--- src/rtl/melody_sequencer.sv ---
// Score player: walks a (note, octave, duration) ROM at a programmable tempo and
// drives note/octave to the pitch generator, with pause, looping and articulation gaps.
module melody_sequencer #(
  parameter int ADDR_WIDTH = 8,
  parameter int GAP_TICKS  = 1
) (
  input  logic                  clk,
  input  logic                  rst_n,
  input  logic                  start,
  input  logic                  stop,
  input  logic                  pause,
  input  logic                  loop_en,
  input  logic [31:0]           tick_len,
  output logic [ADDR_WIDTH-1:0] score_addr,
  input  logic [15:0]           score_data,
  output logic [3:0]            note,
  output logic [3:0]            octave,
  output logic                  playing,
  output logic                  song_done
);

  typedef enum logic [2:0] {IDLE, FETCH, PLAY, PAUSED, DONE} state_t;

  localparam logic [ADDR_WIDTH-1:0] ADDR_MAX = '1;
  localparam logic [ADDR_WIDTH-1:0] ADDR_ONE = ADDR_WIDTH'(1);
  localparam logic [7:0]            GAP      = 8'(GAP_TICKS);

  state_t                  state, state_nx;
  logic [ADDR_WIDTH-1:0]   addr_nx;
  logic [3:0]              note_q, note_nx;
  logic [3:0]              oct_q, oct_nx;
  logic [7:0]              dur_q, dur_nx;
  logic [7:0]              rem_q, rem_nx;
  logic [31:0]             tick_q, tick_nx;
  logic                    end_pend, end_pend_nx;
  logic                    done_nx;

  // Last tick-counter value before a wrap; a zero tick_len behaves as one.
  function automatic logic [31:0] tick_last(input logic [31:0] len);
    return (len == 32'd0) ? 32'd0 : len - 32'd1;
  endfunction

  always_comb begin
    state_nx    = state;
    addr_nx     = score_addr;
    note_nx     = note_q;
    oct_nx      = oct_q;
    dur_nx      = dur_q;
    rem_nx      = rem_q;
    tick_nx     = tick_q;
    end_pend_nx = end_pend;
    done_nx     = 1'b0;
    if (stop) begin
      state_nx    = IDLE;
      addr_nx     = '0;
      rem_nx      = 8'd0;
      tick_nx     = 32'd0;
      end_pend_nx = 1'b0;
    end else begin
      case (state)
        IDLE, DONE: begin
          if (start) begin
            state_nx    = FETCH;
            addr_nx     = '0;
            end_pend_nx = 1'b0;
          end
        end
        FETCH: begin
          // end_pend marks a fetch past the last address: handled like an end marker.
          if (score_data[7:0] != 8'd0 && !end_pend) begin
            note_nx  = score_data[15:12];
            oct_nx   = score_data[11:8];
            dur_nx   = score_data[7:0];
            rem_nx   = score_data[7:0];
            tick_nx  = 32'd0;
            state_nx = PLAY;
          end else if (loop_en && (end_pend || score_addr != '0)) begin
            addr_nx     = '0;
            end_pend_nx = 1'b0;
          end else begin
            state_nx    = DONE;
            done_nx     = 1'b1;
            end_pend_nx = 1'b0;
          end
        end
        PLAY, PAUSED: begin
          // A paused cycle is frozen; the cycle that leaves PAUSED counts, so the
          // frozen PLAY cycle that entered the pause is paid back exactly.
          if (pause) begin
            state_nx = PAUSED;
          end else begin
            state_nx = PLAY;
            if (tick_q >= tick_last(tick_len)) begin
              tick_nx = 32'd0;
              rem_nx  = rem_q - 8'd1;
              if (rem_q <= 8'd1) begin
                state_nx = FETCH;
                if (score_addr == ADDR_MAX) end_pend_nx = 1'b1;
                else                        addr_nx     = score_addr + ADDR_ONE;
              end
            end else begin
              tick_nx = tick_q + 32'd1;
            end
          end
        end
        default: state_nx = IDLE;
      endcase
    end
  end

  always_ff @(posedge clk or negedge rst_n) begin
    if (!rst_n) begin
      state      <= IDLE;
      score_addr <= '0;
      note_q     <= 4'd0;
      oct_q      <= 4'd0;
      dur_q      <= 8'd0;
      rem_q      <= 8'd0;
      tick_q     <= 32'd0;
      end_pend   <= 1'b0;
      song_done  <= 1'b0;
    end else begin
      state      <= state_nx;
      score_addr <= addr_nx;
      note_q     <= note_nx;
      oct_q      <= oct_nx;
      dur_q      <= dur_nx;
      rem_q      <= rem_nx;
      tick_q     <= tick_nx;
      end_pend   <= end_pend_nx;
      song_done  <= done_nx;
    end
  end

  // Notes no longer than the gap play in full; longer ones fall silent for the last GAP ticks.
  assign note    = (state == PLAY && (rem_q > GAP || dur_q <= GAP)) ? note_q : 4'd0;
  assign octave  = oct_q;
  assign playing = (state == FETCH) || (state == PLAY) || (state == PAUSED);

endmodule

--- config.mk ---
export PLATFORM = ihp-sg13g2
export DESIGN_NAME = melody_sequencer
export DESIGN_NICKNAME = d
export VERILOG_FILES = /design/src/rtl/melody_sequencer.sv
export SDC_FILE = /design/constraint.sdc
export NUM_CORES = 1
export LEC_CHECK = 0
export BUFFER_PORTS_ARGS = -buffer_cell sg13g2_buf_4
export CORE_UTILIZATION = 42
export CTS_CLUSTER_SIZE = 4
export DETAILED_ROUTE_END_ITERATION = 12
export SLEW_MARGIN = 30
export SYNTH_ARGS = -nofsm -noshare
export SYNTH_HDL_FRONTEND = slang
export SYNTH_SLANG_ARGS = --single-unit
--- constraint.sdc ---
create_clock -name clk -period 2.63 [get_ports clk]
set_input_delay 0.3945 -clock clk [delete_from_list [all_inputs] [get_ports clk]]
set_output_delay 0.3945 -clock clk [all_outputs]
set_load 0.05 [all_outputs]
* After elaboration in Yosys (flattened, before gate mapping) *
Cells that the tools add are included.

word-level totals
  output and inout bits = 18
  logic and storage cells = 96
  register bits = 69

operators by class
  add/sub/neg operators = 4
  bitwise operators = 1
  reductions and logical operators = 22
  muxes and demuxes = 41
  magnitude comparators = 4
  eq/ne operators = 15

operator list
  cell                   count
  $mux 32                5
  $mux 8                 12
  $pmux 32 s2            1
  $add 32x1->32 const B  1
  $ge 32x32->1           1
  $logic_not 32->1       1
  $sub 32x1->32 const B  1
  $ne 3x3->1 const B     9
  $pmux 8 s3             1
  $le 8x1->1 const B     2
  $pmux 8 s2             1
  $reduce_bool 8->1      2
  $mux 3                 4
  $mux 1                 11
  $pmux 3 s3             1
  $add 8x1->8 const B    1
  $eq 8x8->1 const B     1
  $gt 8x1->1 const B     1
  $reduce_and 8->1       1
  $sub 8x1->8 const B    1
  $reduce_and 7->1       1
  $eq 3x2->1 const B     2
  $mux 2                 3
  $reduce_and 3->1       2
  15 further kinds       21

* Depth between registers and ports, before layout *
Gate-level depths: netlist (run 1).

  depth after elaboration = 7
  depth in mapped cells = 17
  depth with buffers taken out = 11

* Worst setup path after synthesis (run 1) *
Ideal clock, no wire load.

  kind = in2reg
  from = input port tick_len[4]
  to = register tick_q[20]
  buffers on the path = 6
  slack = 0.198 ns
  data required time = 2.509 ns
  cell stages on the path = 17
  arrival time = 2.311 ns
  path through = buf_2 > or3_1 > buf_1 > or4_1 > buf_8 > buf_2 > nor4_1 > mux2_1 > a22oi_1 > nand3b_1 > a21oi_1 > o21ai_1 > a21oi_2 > o21ai_1 > buf_4 > buf_8 > nor2_1

on the way
  cells in the longest elaborated chain, start to end = 7
  elaborated cells between the ends (all ways) = 8
  classes of those cells = 1 x add/sub; 1 x order compare; 5 x mux; 1 x reduce/logical

RTL lines
  element                                            line  source
  start, declared                                    13    input logic [31:0] tick_len,
  $sub 32x1->32 or $logic_not 32->1 (tied branches)  40    return (len == 32'd0) ? 32'd0 : len - 32'd1;
  $mux 32 *                                          40
  $ge 32x32->1 *                                     93    if (tick_q >= tick_last(tick_len)) begin
  $mux 32 *                                          93
  $mux 32 *                                          89    if (pause) begin
  $pmux 32 s2 *                                      60    case (state)
  $mux 32 *                                          53    if (stop) begin
  end signal, assigned                               129   tick_q <= tick_nx;
  end, declared                                      34    logic [31:0] tick_q, tick_nx;

Every way passes the cells marked *; elsewhere a longest branch is shown, timed or not. The select of a mux whose other input is x is not followed.
A chain may end at the register's enable or synchronous reset.

* Worst setup path in the final report (run 1) *
  from = input port tick_len[1]
  to = register score_addr[0]

on the way
  cells in the longest elaborated chain, start to end = 5
  elaborated cells between the ends (all ways) = 6
  classes of those cells = 1 x add/sub; 1 x order compare; 1 x eq/ne; 1 x mux; 2 x reduce/logical

RTL lines
  element                                            line  source
  $sub 32x1->32 or $logic_not 32->1 (tied branches)  40
  $mux 32 *                                          40
  $ge 32x32->1 *                                     93
  $ne 3x3->1 (no source line) *                      -
  $reduce_and 8->1 (no source line) *                -
  end signal, assigned                               124   score_addr <= addr_nx;
  end, declared                                      14    output logic [ADDR_WIDTH-1:0] score_addr,

Every way passes the cells marked *; elsewhere a longest branch is shown, timed or not.

==> impl_metrics.tcl, run 1 <==
set metrics [dict create \
    tritoncts "built" \
    rsz_0062_raised_after_global_routing "false" \
    critical_path.cell_chain "buf_4, or3_1, or4_1, buf_4, buf_1, nor4_1, mux2_1, a22oi_1, nand3b_1, a21oi_1, o21ai_1, a21oi_2, buf_2, a21oi_1, o21ai_1" \
    groute.usage.overall_pct 7.94 \
    total_negative_slack_ns 0 \
    power.leakage_nw 785 \
    max-vdd-ir-drop_v 0.00425 \
    io-pin-count 72 \
    synthesis.yosys.warnings 1 \
    rr_startpoint "state[1]$_DFFE_PN0P_" \
    number_of_synthesized_register_bits 68 \
    h-tree-depth 4 \
    final_hold_slack_ns 0.292 \
    power-per-cell-area_nw_per_um2 301 \
    gp_routability_congestion 0.503 \
    violated_checks "max-fanout violations" \
    dp_hpwl_um 16900 \
    post-cts-setup-buffer-count 0 \
    synthesis.area_per_instance_sq_um 13.6 \
    ant_nets 0 \
    reg2reg_to "tick_q[31]$_DFFE_PN0P_" \
    total_power_mw 3.56 \
    finish.instance_area_sq_um 11800 \
    timing.critical_path.slowest_stage_cell "sg13g2_or4_1" \
    grt_max_degree 17 \
    crit_path_start_kind "input port" \
    synth-seq-area-share_pct 33.3 \
    layout.cells.most_common "sg13g2_nor2_1" \
    avgRoutedWirePerCell_um 24.7 \
    final-hold-violation-count 0 \
    placeableCoreArea_sq_um 23300 \
    worstPathArrival_ns 2.52 \
    finalNonFillerCells 843 \
    worst_slack_ns 0.260 \
    timing.clock.skew_ns 0.00597 \
    path_class "input port to flop" \
    cp_peak_stage_delay_ns 0.28 \
    hold_path_startpoint "score_data[9]" \
    min_to "octave[1]$_DFFE_PN0P_" \
    tritoncts.num_buffers 17 \
    ctsResizeCount 0 \
    post-place-cells 814 \
    synth_top_flop_cell "sg13g2_dfrbpq_1" \
    antenna_found_initial 0 \
    fraction_of_final_layout_cells_sized_beyond_drive_strength_1_pct 13.8 \
    finish.utilization_pct 50.7 \
    layout_worst_path_cycle_share_pct 90.1 \
    number_of_slew_limit_violations_in_the_final_report 0 \
    worst-slew-pin-transition_ns 0.414 \
    cts_sink_count 68 \
    grt_first_pass_wirelength_um 34000 \
    die_width_um 189 \
    setup_viol 0 \
    fmax_mhz 422 \
    drt_first_iter_violations 441 \
    die_height_um 189 \
    combinational_share_of_power_pct 16.5 \
    synth_area_leader_cell "sg13g2_dfrbpq_1" \
    timing.critical_path.max_delay_family "compound AO/OA/AOI/OAI gates" \
    most_area_consuming_cells_after_synthesis "sg13g2_dfrbpq_1, sg13g2_o21ai_1, sg13g2_nor2_1" \
    min_path_cells 2 \
    detailroute.via_count 5512 \
    dr.pass1.iters 5 \
    yosysUniqueCellTypes 34 \
    placed_cell_area_sq_um 11000 \
    routed_wirelength_um 20800 \
    worstSkewPairLatency_ns 0.29 \
    worstRegToRegCells 11 \
    hold_path.class "input port to flop" \
    remaining_drc_errors 0 \
    timing.max_slew.rel_slack_pct 83.5 \
    endpoint_kind "flop" \
    power.sequential.fraction_pct 47.1 \
    yosysTopAreaCellShare_pct 33.3 \
    drv_fanout 1 \
    worst_ep_required_time_ns 2.78 \
    rows 40 \
    total_switching_power_uw 762 \
    via_per_inst 6.54 \
    port-buffer-count 71 \
    syn_inst 739 \
    areaGrowthSynthToFinish_pct 17.9 \
    max_cap_violations 0 \
    clkTransAtPathRegs_ns 0.03 \
    post_layout_nets 887 \
    cts.path.max_buffers 2 \
    cts-hold-fix-buffers 0 \
    count_of_inserted_tapcells 0 \
    switching_share_pct 21.4 \
    dpl_worst_slack_ns -0.0341 \
    global_route.overflow_total 0 \
    synthesis.nets 793 \
    critPathBufInv 4 \
    die_area_sq_um 35900 \
    critical_path_peak_fanout 8 \
    p_int_mw 2.79 \
    layout_min_cycle_time_ns 2.37 \
    number_of_global_route_vias_before_repair 5427 \
    setup.reg_to_reg.worst_slack_ns 0.32 \
    final_cell_mix "sg13g2_nor2_1, sg13g2_buf_4, sg13g2_dfrbpq_1" \
    clkPwrFrac_pct 36.3 \
    cts_root_buf "sg13g2_buf_8" \
    num_antenna_cells 0 \
    run_status "finished, violations left" \
    starting_density_pct 43.0 \
    total_standard_cell_area_after_synthesis_sq_um 10000 \
]
==> worst max path at each step <==
stage	to	cells past startpoint	startpoint
after detailed placement	score_addr[4]$_DFFE_PN0P_	14	tick_len[10]
after global routing	rem_q[2]$_DFFE_PN0P_	15	tick_len[1]
after floorplan	tick_q[20]$_DFFE_PN0P_	17	tick_len[4]
after global placement	score_addr[3]$_DFFE_PN0P_	15	tick_len[1]
after CTS	score_addr[4]$_DFFE_PN0P_	15	tick_len[1]
final	score_addr[0]$_DFFE_PN0P_	15	tick_len[1]
==> cell usage after synthesis, drive strengths merged, types with 12 or more instances <==
cell type / number
a21o: 12
inv: 44
o21ai: 67
xor2: 12
or2: 17
a22oi: 14
and2: 28
xnor2: 25
nor4: 25
nor3: 35
buf: 65
nor2: 81
a221oi: 21
dfrbpq: 68
nand2b: 14
nand3: 27
or4: 14
nand2: 52
a21oi: 39
nand4: 15
mux2: 22
nor2b: 14
or3: 12
==> power by group through the flow <==
stage / Combinational [mW] / Sequential (mW) / Clock [mW]
2_1_floorplan: 0.348 / 1.71 / 0
3_3_place_gp: 0.574 / 1.68 / 0
3_5_place_dp: 0.586 / 1.69 / 0
4_1_cts: 0.591 / 1.68 / 1.31
5_1_grt: 0.640 / 1.69 / 1.35
6_report: 0.588 / 1.68 / 1.29
==> cell families (layout without fill, tap and decap cells) <==
| family | Yosys count | count (layout) | synth area share, % |
|---|---|---|---|
| XOR/XNOR | 37 | 37 | 5.36 |
| multiplexers | 22 | 22 | 4.00 |
| buffers and inverters | 109 | 213 | 8.84 |
| AND/OR/NAND/NOR | 350 | 350 | 32.7 |
| AO/OA/AOI/OAI | 153 | 153 | 15.8 |
| flip-flops | 68 | 68 | 33.3 |
==> worst register-to-register path, delay by kind of cell (launching register included) <==
family	cells	stage delay (ns)
AND/OR/NAND/NOR	9	1.54
flip-flops	1	0.24
AO/OA/AOI/OAI	2	0.39
==> layer usage <==
metal | routed length [um] | global-route usage (%) | up-vias
Metal4 | 994 | 0.248 | 2
Metal5 | 20 | 0 | -
Metal3 | 8840 | 11.8 | 177
Metal1 | - | - | 2837
Metal2 | 11000 | 20.7 | 2496
==> sequential cells by signal (all words and copies together) (netlist names) <==
register    count
octave          4
song_done       1
state           3
score_addr      8
note_q          4
rem_q           8
end_pend        1
dur_q           7
tick_q         32
==> area by class of cell <==
class / instances / area, sq um
Fill cell: 1364 / 11500
Clock buffer: 17 / 749
Clock inverter: 12 / 65.3
Timing Repair Buffer: 140 / 1620
Multi-Input combinational cell: 562 / 5800
Inverter: 44 / 240
Sequential cell: 68 / 3330
(Power assumes the default switching activity.)
==> run 2, diff against run 1 <==
==> constraint.sdc (replaced) <==
create_clock -name clk -period 2.1 [get_ports clk]
set_input_delay 0.315 -clock clk [delete_from_list [all_inputs] [get_ports clk]]
set_output_delay 0.315 -clock clk [all_outputs]
set_load 0.05 [all_outputs]
==> run 2 against run 1 <==
The flow finishes with violations (max-fanout violations, negative setup slack). Non-clock buffer count up 127. Combinational power up 41%. Worst hold slack worse by 0.081 ns. Via count up 9.7%. Sequential power up 24%. Sequential share of layout area down 2.7 points. Critical endpoint is now rem_q[6]$_DFFE_PN0P_. Largest cell class unchanged. Highest routed layer is now Metal4.
==> impl_metrics.tcl, run 2 (same netlist as run 1, synthesis figures left out) <==
set metrics [dict create \
    h-tree-depth 4 \
    number_of_slew_limit_violations_in_the_final_report 0 \
    setup.worst_path.start "tick_len[2]" \
    rr_startpoint "state[1]$_DFFE_PN0P_" \
    routed_wirelength_um 22900 \
    crit_path_start_kind "input port" \
    die_height_um 189 \
    layout_worst_path_cycle_share_pct 102 \
    rows 40 \
    timing.critical_path.max_delay_family "simple AND/OR/NAND/NOR gates" \
    worstRegToRegCells 13 \
    dpl_worst_slack_ns -0.345 \
    avgRoutedWirePerCell_um 23.6 \
    rsz_0062_raised_after_global_routing "true" \
    path_class "input port to flop" \
    min_path_cells 2 \
    finish.utilization_pct 56.1 \
    ant_nets 0 \
    route.layer.metal2.wl_um 11600 \
    largest_register "tick_q" \
    largest_register_ff_count 32 \
    number_of_global_route_vias_before_repair 5972 \
    violated_checks "max-fanout violations, negative setup slack" \
    final-hold-violation-count 0 \
    finalNonFillerCells 970 \
    placed_cell_area_sq_um 11900 \
    critPathBufInv 5 \
    num_antenna_cells 0 \
    worst_slack_ns -0.0378 \
    reg2reg_to "tick_q[31]$_DFFE_PN0P_" \
    max_cap_violations 0 \
    tritoncts "built" \
    count_of_inserted_tapcells 0 \
    layout.cells.most_common "sg13g2_buf_1" \
    post-place-cells 920 \
    critical_path.cell_chain "buf_4, or3_1, or4_1, buf_4, or4_1, a221oi_1, nor3_2, o21ai_1, nand4_1, buf_1, nor2_1, a221oi_1, buf_2, buf_1, or3_1, o21ai_1" \
    cts_root_buf "sg13g2_buf_8" \
    layout_min_cycle_time_ns 2.14 \
    remaining_drc_errors 0 \
    cts.path.max_buffers 2 \
    die_width_um 189 \
    drv_fanout 1 \
    timing.max_slew.rel_slack_pct 89.1 \
    hold_path.class "input port to flop" \
    starting_density_pct 43.0 \
    cts_sink_count 68 \
    metal3_length_um 10200 \
    die_area_sq_um 35900 \
    largestRegisters "tick_q x32, rem_q x8, score_addr x8" \
    power-per-cell-area_nw_per_um2 351 \
    dp_hpwl_um 18100 \
    endpoint_kind "flop" \
    worstSkewPairLatency_ns 0.31 \
    worstPathArrival_ns 2.31 \
    worst_ep_required_time_ns 2.27 \
    max-vdd-ir-drop_v 0.00773 \
    placeableCoreArea_sq_um 23300 \
    timing.critical_path.slowest_stage_cell "sg13g2_or4_1" \
    grt_max_degree 17 \
    final_cell_mix "sg13g2_buf_1, sg13g2_buf_4, sg13g2_nor2_1" \
    dr.pass1.iters 5 \
    port-buffer-count 71 \
    antenna_found_initial 0 \
    routed-wl-metal4_um 1090 \
    setup_viol 10 \
    clkTransAtPathRegs_ns 0.03 \
    gp_routability_congestion 0.495 \
    grt_first_pass_wirelength_um 36800 \
    fmax_mhz 468 \
    post_layout_nets 1014 \
    critical_path_peak_fanout 8 \
    fraction_of_final_layout_cells_sized_beyond_drive_strength_1_pct 16.2 \
    crit_end "rem_q[6]$_DFFE_PN0P_" \
    worst-slew-pin-transition_ns 0.274 \
    io-pin-count 72 \
    run_status "finished, violations left" \
    timing.clock.skew_ns 0.0188 \
    areaGrowthSynthToFinish_pct 30.5 \
    power.leakage_nw 722 \
    cp_peak_stage_delay_ns 0.22 \
    groute.usage.overall_pct 8.58 \
    finish.instance_area_sq_um 13100 \
    total_power_mw 4.58 \
    drt_first_iter_violations 397 \
    via_per_inst 6.23 \
    global_route.overflow_total 0 \
    detailroute.via_count 6045 \
    setup.reg_to_reg.worst_slack_ns 0.11 \
    tritoncts.num_buffers 17 \
    cp_num_cells 16 \
]
## run 2: cell types whose count changed in the layout (fill, tap and decap cells not counted), sizes merged
cell,before,now
buf,157,284
## run 2: power by group
group	total [mW]	switching (mW)	internal, mW
logic	0.832	0.447	0.385
registers	2.09	0.0718	2.02
clock network	1.66	0.507	1.16
total	4.58	1.03	3.56
## run 2: metrics by stage
stage | TNS (ns) | hold WS, ns
floorplan | -5.35 | 0.278
global placement | -13.68 | 0.302
detailed placement | -15.66 | 0.300
CTS | 0 | 0.194
global route | -4.82 | 0.171
finish | -0.195 | 0.212
## run 2: area by class of cell
| cell class | count | area (sq um) |
|---|---|---|
| Clock buffer | 17 | 749 |
| Clock inverter | 12 | 65.3 |
| Fill cell | 1315 | 10200 |
| Inverter | 44 | 240 |
| Multi-Input combinational cell | 562 | 5930 |
| Sequential cell | 68 | 3330 |
| Timing Repair Buffer | 267 | 2760 |
## run 2: timing repair
action                     CTS  global route
setup buffers               10            13
setup endpoints to repair   33            51
pin swaps                   17            28
resized for setup           10            13
hold buffers                 0             0
## run 2: worst min-delay path by stage
stage / start / to
floorplan: rem_q[4]$_DFFE_PN0P_ / rem_q[4]$_DFFE_PN0P_
global placement: rem_q[1]$_DFFE_PN0P_ / rem_q[1]$_DFFE_PN0P_
detailed placement: rem_q[1]$_DFFE_PN0P_ / rem_q[1]$_DFFE_PN0P_
CTS: score_data[11] / octave[3]$_DFFE_PN0P_
global route: score_data[12] / note_q[0]$_DFFE_PN0P_
finish: score_data[10] / octave[2]$_DFFE_PN0P_
## run 2: metal layers
metal / part of all wire, % / GRT usage, %
Metal2: 51 / 21.4
Metal3: 45 / 13.6
Metal4: 4.7 / 0.199
Metal5: 0 / 0
==> run 3, diff against run 2 <==
--- a/config.mk
+++ b/config.mk
@@ -7,6 +7,7 @@
 export LEC_CHECK = 0
 export BUFFER_PORTS_ARGS = -buffer_cell sg13g2_buf_4
 export CORE_UTILIZATION = 42
+export CTS_BUF_LIST = sg13g2_buf_8
 export CTS_CLUSTER_SIZE = 4
 export DETAILED_ROUTE_END_ITERATION = 12
 export SLEW_MARGIN = 30
==> run 3 against run 2 <==
Count of clock-buffer cells in the layout unchanged. Largest cell class unchanged. Setup slack got worse by 0.088 ns. First-iteration DRC count grew 13%. Critical path depth up 2. Fmax fell by 3.9%. Wire length is 0.20% lower. Sequential power about the same. Power down 13%. Sequential share of layout area is 0.33 points higher. The flow still finishes with violations (max-fanout violations, negative setup slack).
==> impl_metrics.tcl, run 3 (same netlist as run 1, synthesis figures left out) <==
set metrics [dict create \
    die_height_um 189 \
    total_negative_slack_ns -4.87 \
    routed_wirelength_um 22900 \
    port-buffer-count 71 \
    max_cap_violations 0 \
    timing.max_slew.rel_slack_pct 88.5 \
    areaGrowthSynthToFinish_pct 28.8 \
    avgRoutedWirePerCell_um 23.6 \
    setup_viol 51 \
    count_of_inserted_tapcells 0 \
    worst-slew-pin-transition_ns 0.288 \
    num_antenna_cells 0 \
    final_cell_mix "sg13g2_buf_1, sg13g2_buf_4, sg13g2_dfrbpq_1" \
    fmax_mhz 449 \
    die_width_um 189 \
    worstRegToRegCells 12 \
    layout_worst_path_cycle_share_pct 106 \
    groute.usage.overall_pct 8.58 \
    rr_startpoint "state[1]$_DFFE_PN0P_" \
    worstSkewPairLatency_ns 0.23 \
    h-tree-depth 4 \
    grt_first_pass_wirelength_um 36900 \
    placeableCoreArea_sq_um 23300 \
    finish.instance_area_sq_um 12900 \
    detailroute.via_count 6087 \
    metal3_length_um 10100 \
    violated_checks "max-fanout violations, negative setup slack" \
    power.leakage_nw 728 \
    ant_nets 0 \
    largest_register "tick_q" \
    tritoncts "built" \
    remaining_drc_errors 0 \
    die_area_sq_um 35900 \
    min_path_cells 2 \
    worst_slack_ns -0.126 \
    number_of_global_route_vias_before_repair 6021 \
    total_power_mw 3.97 \
    largest_register_ff_count 32 \
    placed_cell_area_sq_um 11900 \
    timing.clock.skew_ns 0.0123 \
    route.layer.metal2.wl_um 11500 \
    gp_routability_congestion 0.495 \
    setup.reg_to_reg.worst_slack_ns 0.05 \
    cts-hold-fix-buffers 0 \
    fraction_of_final_layout_cells_sized_beyond_drive_strength_1_pct 18.6 \
    max-vdd-ir-drop_v 0.00665 \
    hold_path_startpoint "score_data[11]" \
    dr.pass1.iters 4 \
    global_route.overflow_total 0 \
    dp_hpwl_um 18100 \
    routed-wl-metal4_um 1170 \
    cts_root_buf "sg13g2_buf_8" \
    starting_density_pct 43.0 \
    min_to "octave[3]$_DFFE_PN0P_" \
    number_of_slew_limit_violations_in_the_final_report 0 \
    path_class "input port to flop" \
    antenna_found_initial 0 \
    grt_max_degree 17 \
    cts.path.max_buffers 2 \
    worst_ep_required_time_ns 2.20 \
    via_per_inst 6.29 \
    dpl_worst_slack_ns -0.345 \
    fillers 1326 \
    post_layout_nets 1011 \
    io-pin-count 72 \
    run_status "finished, violations left" \
    drt_first_iter_violations 447 \
    tritoncts.num_buffers 17 \
    reg2reg_to "tick_q[30]$_DFFE_PN0P_" \
    rsz_0062_raised_after_global_routing "true" \
    rows 40 \
    cts_sink_count 68 \
    largestRegisters "tick_q x32, rem_q x8, score_addr x8" \
    drv_fanout 1 \
    crit_path_start_kind "input port" \
    worstPathArrival_ns 2.32 \
    layout.cells.most_common "sg13g2_buf_1" \
    clkTransAtPathRegs_ns 0.03 \
    endpoint_kind "flop" \
    layout_min_cycle_time_ns 2.23 \
    power-per-cell-area_nw_per_um2 307 \
    hold_path.class "input port to flop" \
    critical_path_peak_fanout 8 \
    final-hold-violation-count 0 \
]
==> run 3: changes by cell type in the layout (fill, tap and decap cells not counted), sizes merged <==
| cell | before | now |
|---|---|---|
| buf | 284 | 281 |
==> run 3: worst max-delay path, stage by stage <==
cell and delay, ns:
sg13g2_buf_4 0.06, sg13g2_or3_1 0.19, sg13g2_or4_1 0.24, sg13g2_buf_8 0.10, sg13g2_buf_2 0.09, sg13g2_nor3_2 0.09, sg13g2_mux2_2 0.20, sg13g2_a22oi_1 0.09
sg13g2_and3_1 0.14, sg13g2_buf_1 0.08, sg13g2_buf_1 0.08, sg13g2_a21oi_2 0.07, sg13g2_o21ai_1 0.12, sg13g2_a21oi_2 0.05, sg13g2_buf_1 0.09, sg13g2_buf_8 0.09
sg13g2_nor4_1 0.13, sg13g2_o21ai_1 0.10
==> run 3: metal layers <==
metal / track usage, % / up-vias / part of all wire, %
Metal5: 0 / - / 0.23
Metal4: 0.186 / 6 / 5.1
Metal3: 13.6 / 209 / 44
Metal2: 21.3 / 2790 / 50
Metal1: - / 3082 / -
==> run 3: how the worst max path moves through the flow <==
stage,start,end,slack [ns]
after floorplan,tick_len[1],tick_q[7]$_DFFE_PN0P_,-0.14
after global placement,tick_len[1],score_addr[1]$_DFFE_PN0P_,-0.30
after detailed placement,tick_len[1],score_addr[0]$_DFFE_PN0P_,-0.35
after CTS,tick_len[2],rem_q[0]$_DFFE_PN0P_,-0.07
after global routing,tick_len[9],rem_q[5]$_DFFE_PN0P_,-0.24
final,tick_len[1],rem_q[6]$_DFFE_PN0P_,-0.13
==> run 3: cell type report <==
cell class                 instances  area, sq um  share of cell area [%]
sequential                        68         3330                    25.8
clock buffer                      17          401                    3.11
inverter                          44          240                    1.86
timing repair buffer             264         2860                    22.2
clock inverter                    12         65.3                   0.506
multi-input combinational        562         6010                    46.5
==> run 3: metrics by stage <==
step	util [%]	instances	hold slack, ns
after floorplan	-	739	0.278
after global placement	51.2	920	0.302
after detailed placement	51.2	920	0.300
after CTS	54.9	960	0.263
after global routing	55.4	967	0.250
final	55.4	967	0.278
==> run 3: power breakdown <==
part / internal (mW) / switching (mW) / total, mW
clock: 0.606 / 0.404 / 1.01
combinational: 0.409 / 0.458 / 0.867
sequential: 2.02 / 0.0729 / 2.09
total: 3.03 / 0.936 / 3.97
==> run 3: what timing repair did <==
action,CTS,global route
setup buffers,11,7
resized for setup,45,7
endpoints found under the setup margin,51,51
endpoints found under the hold margin,0,0
pin swaps,53,18
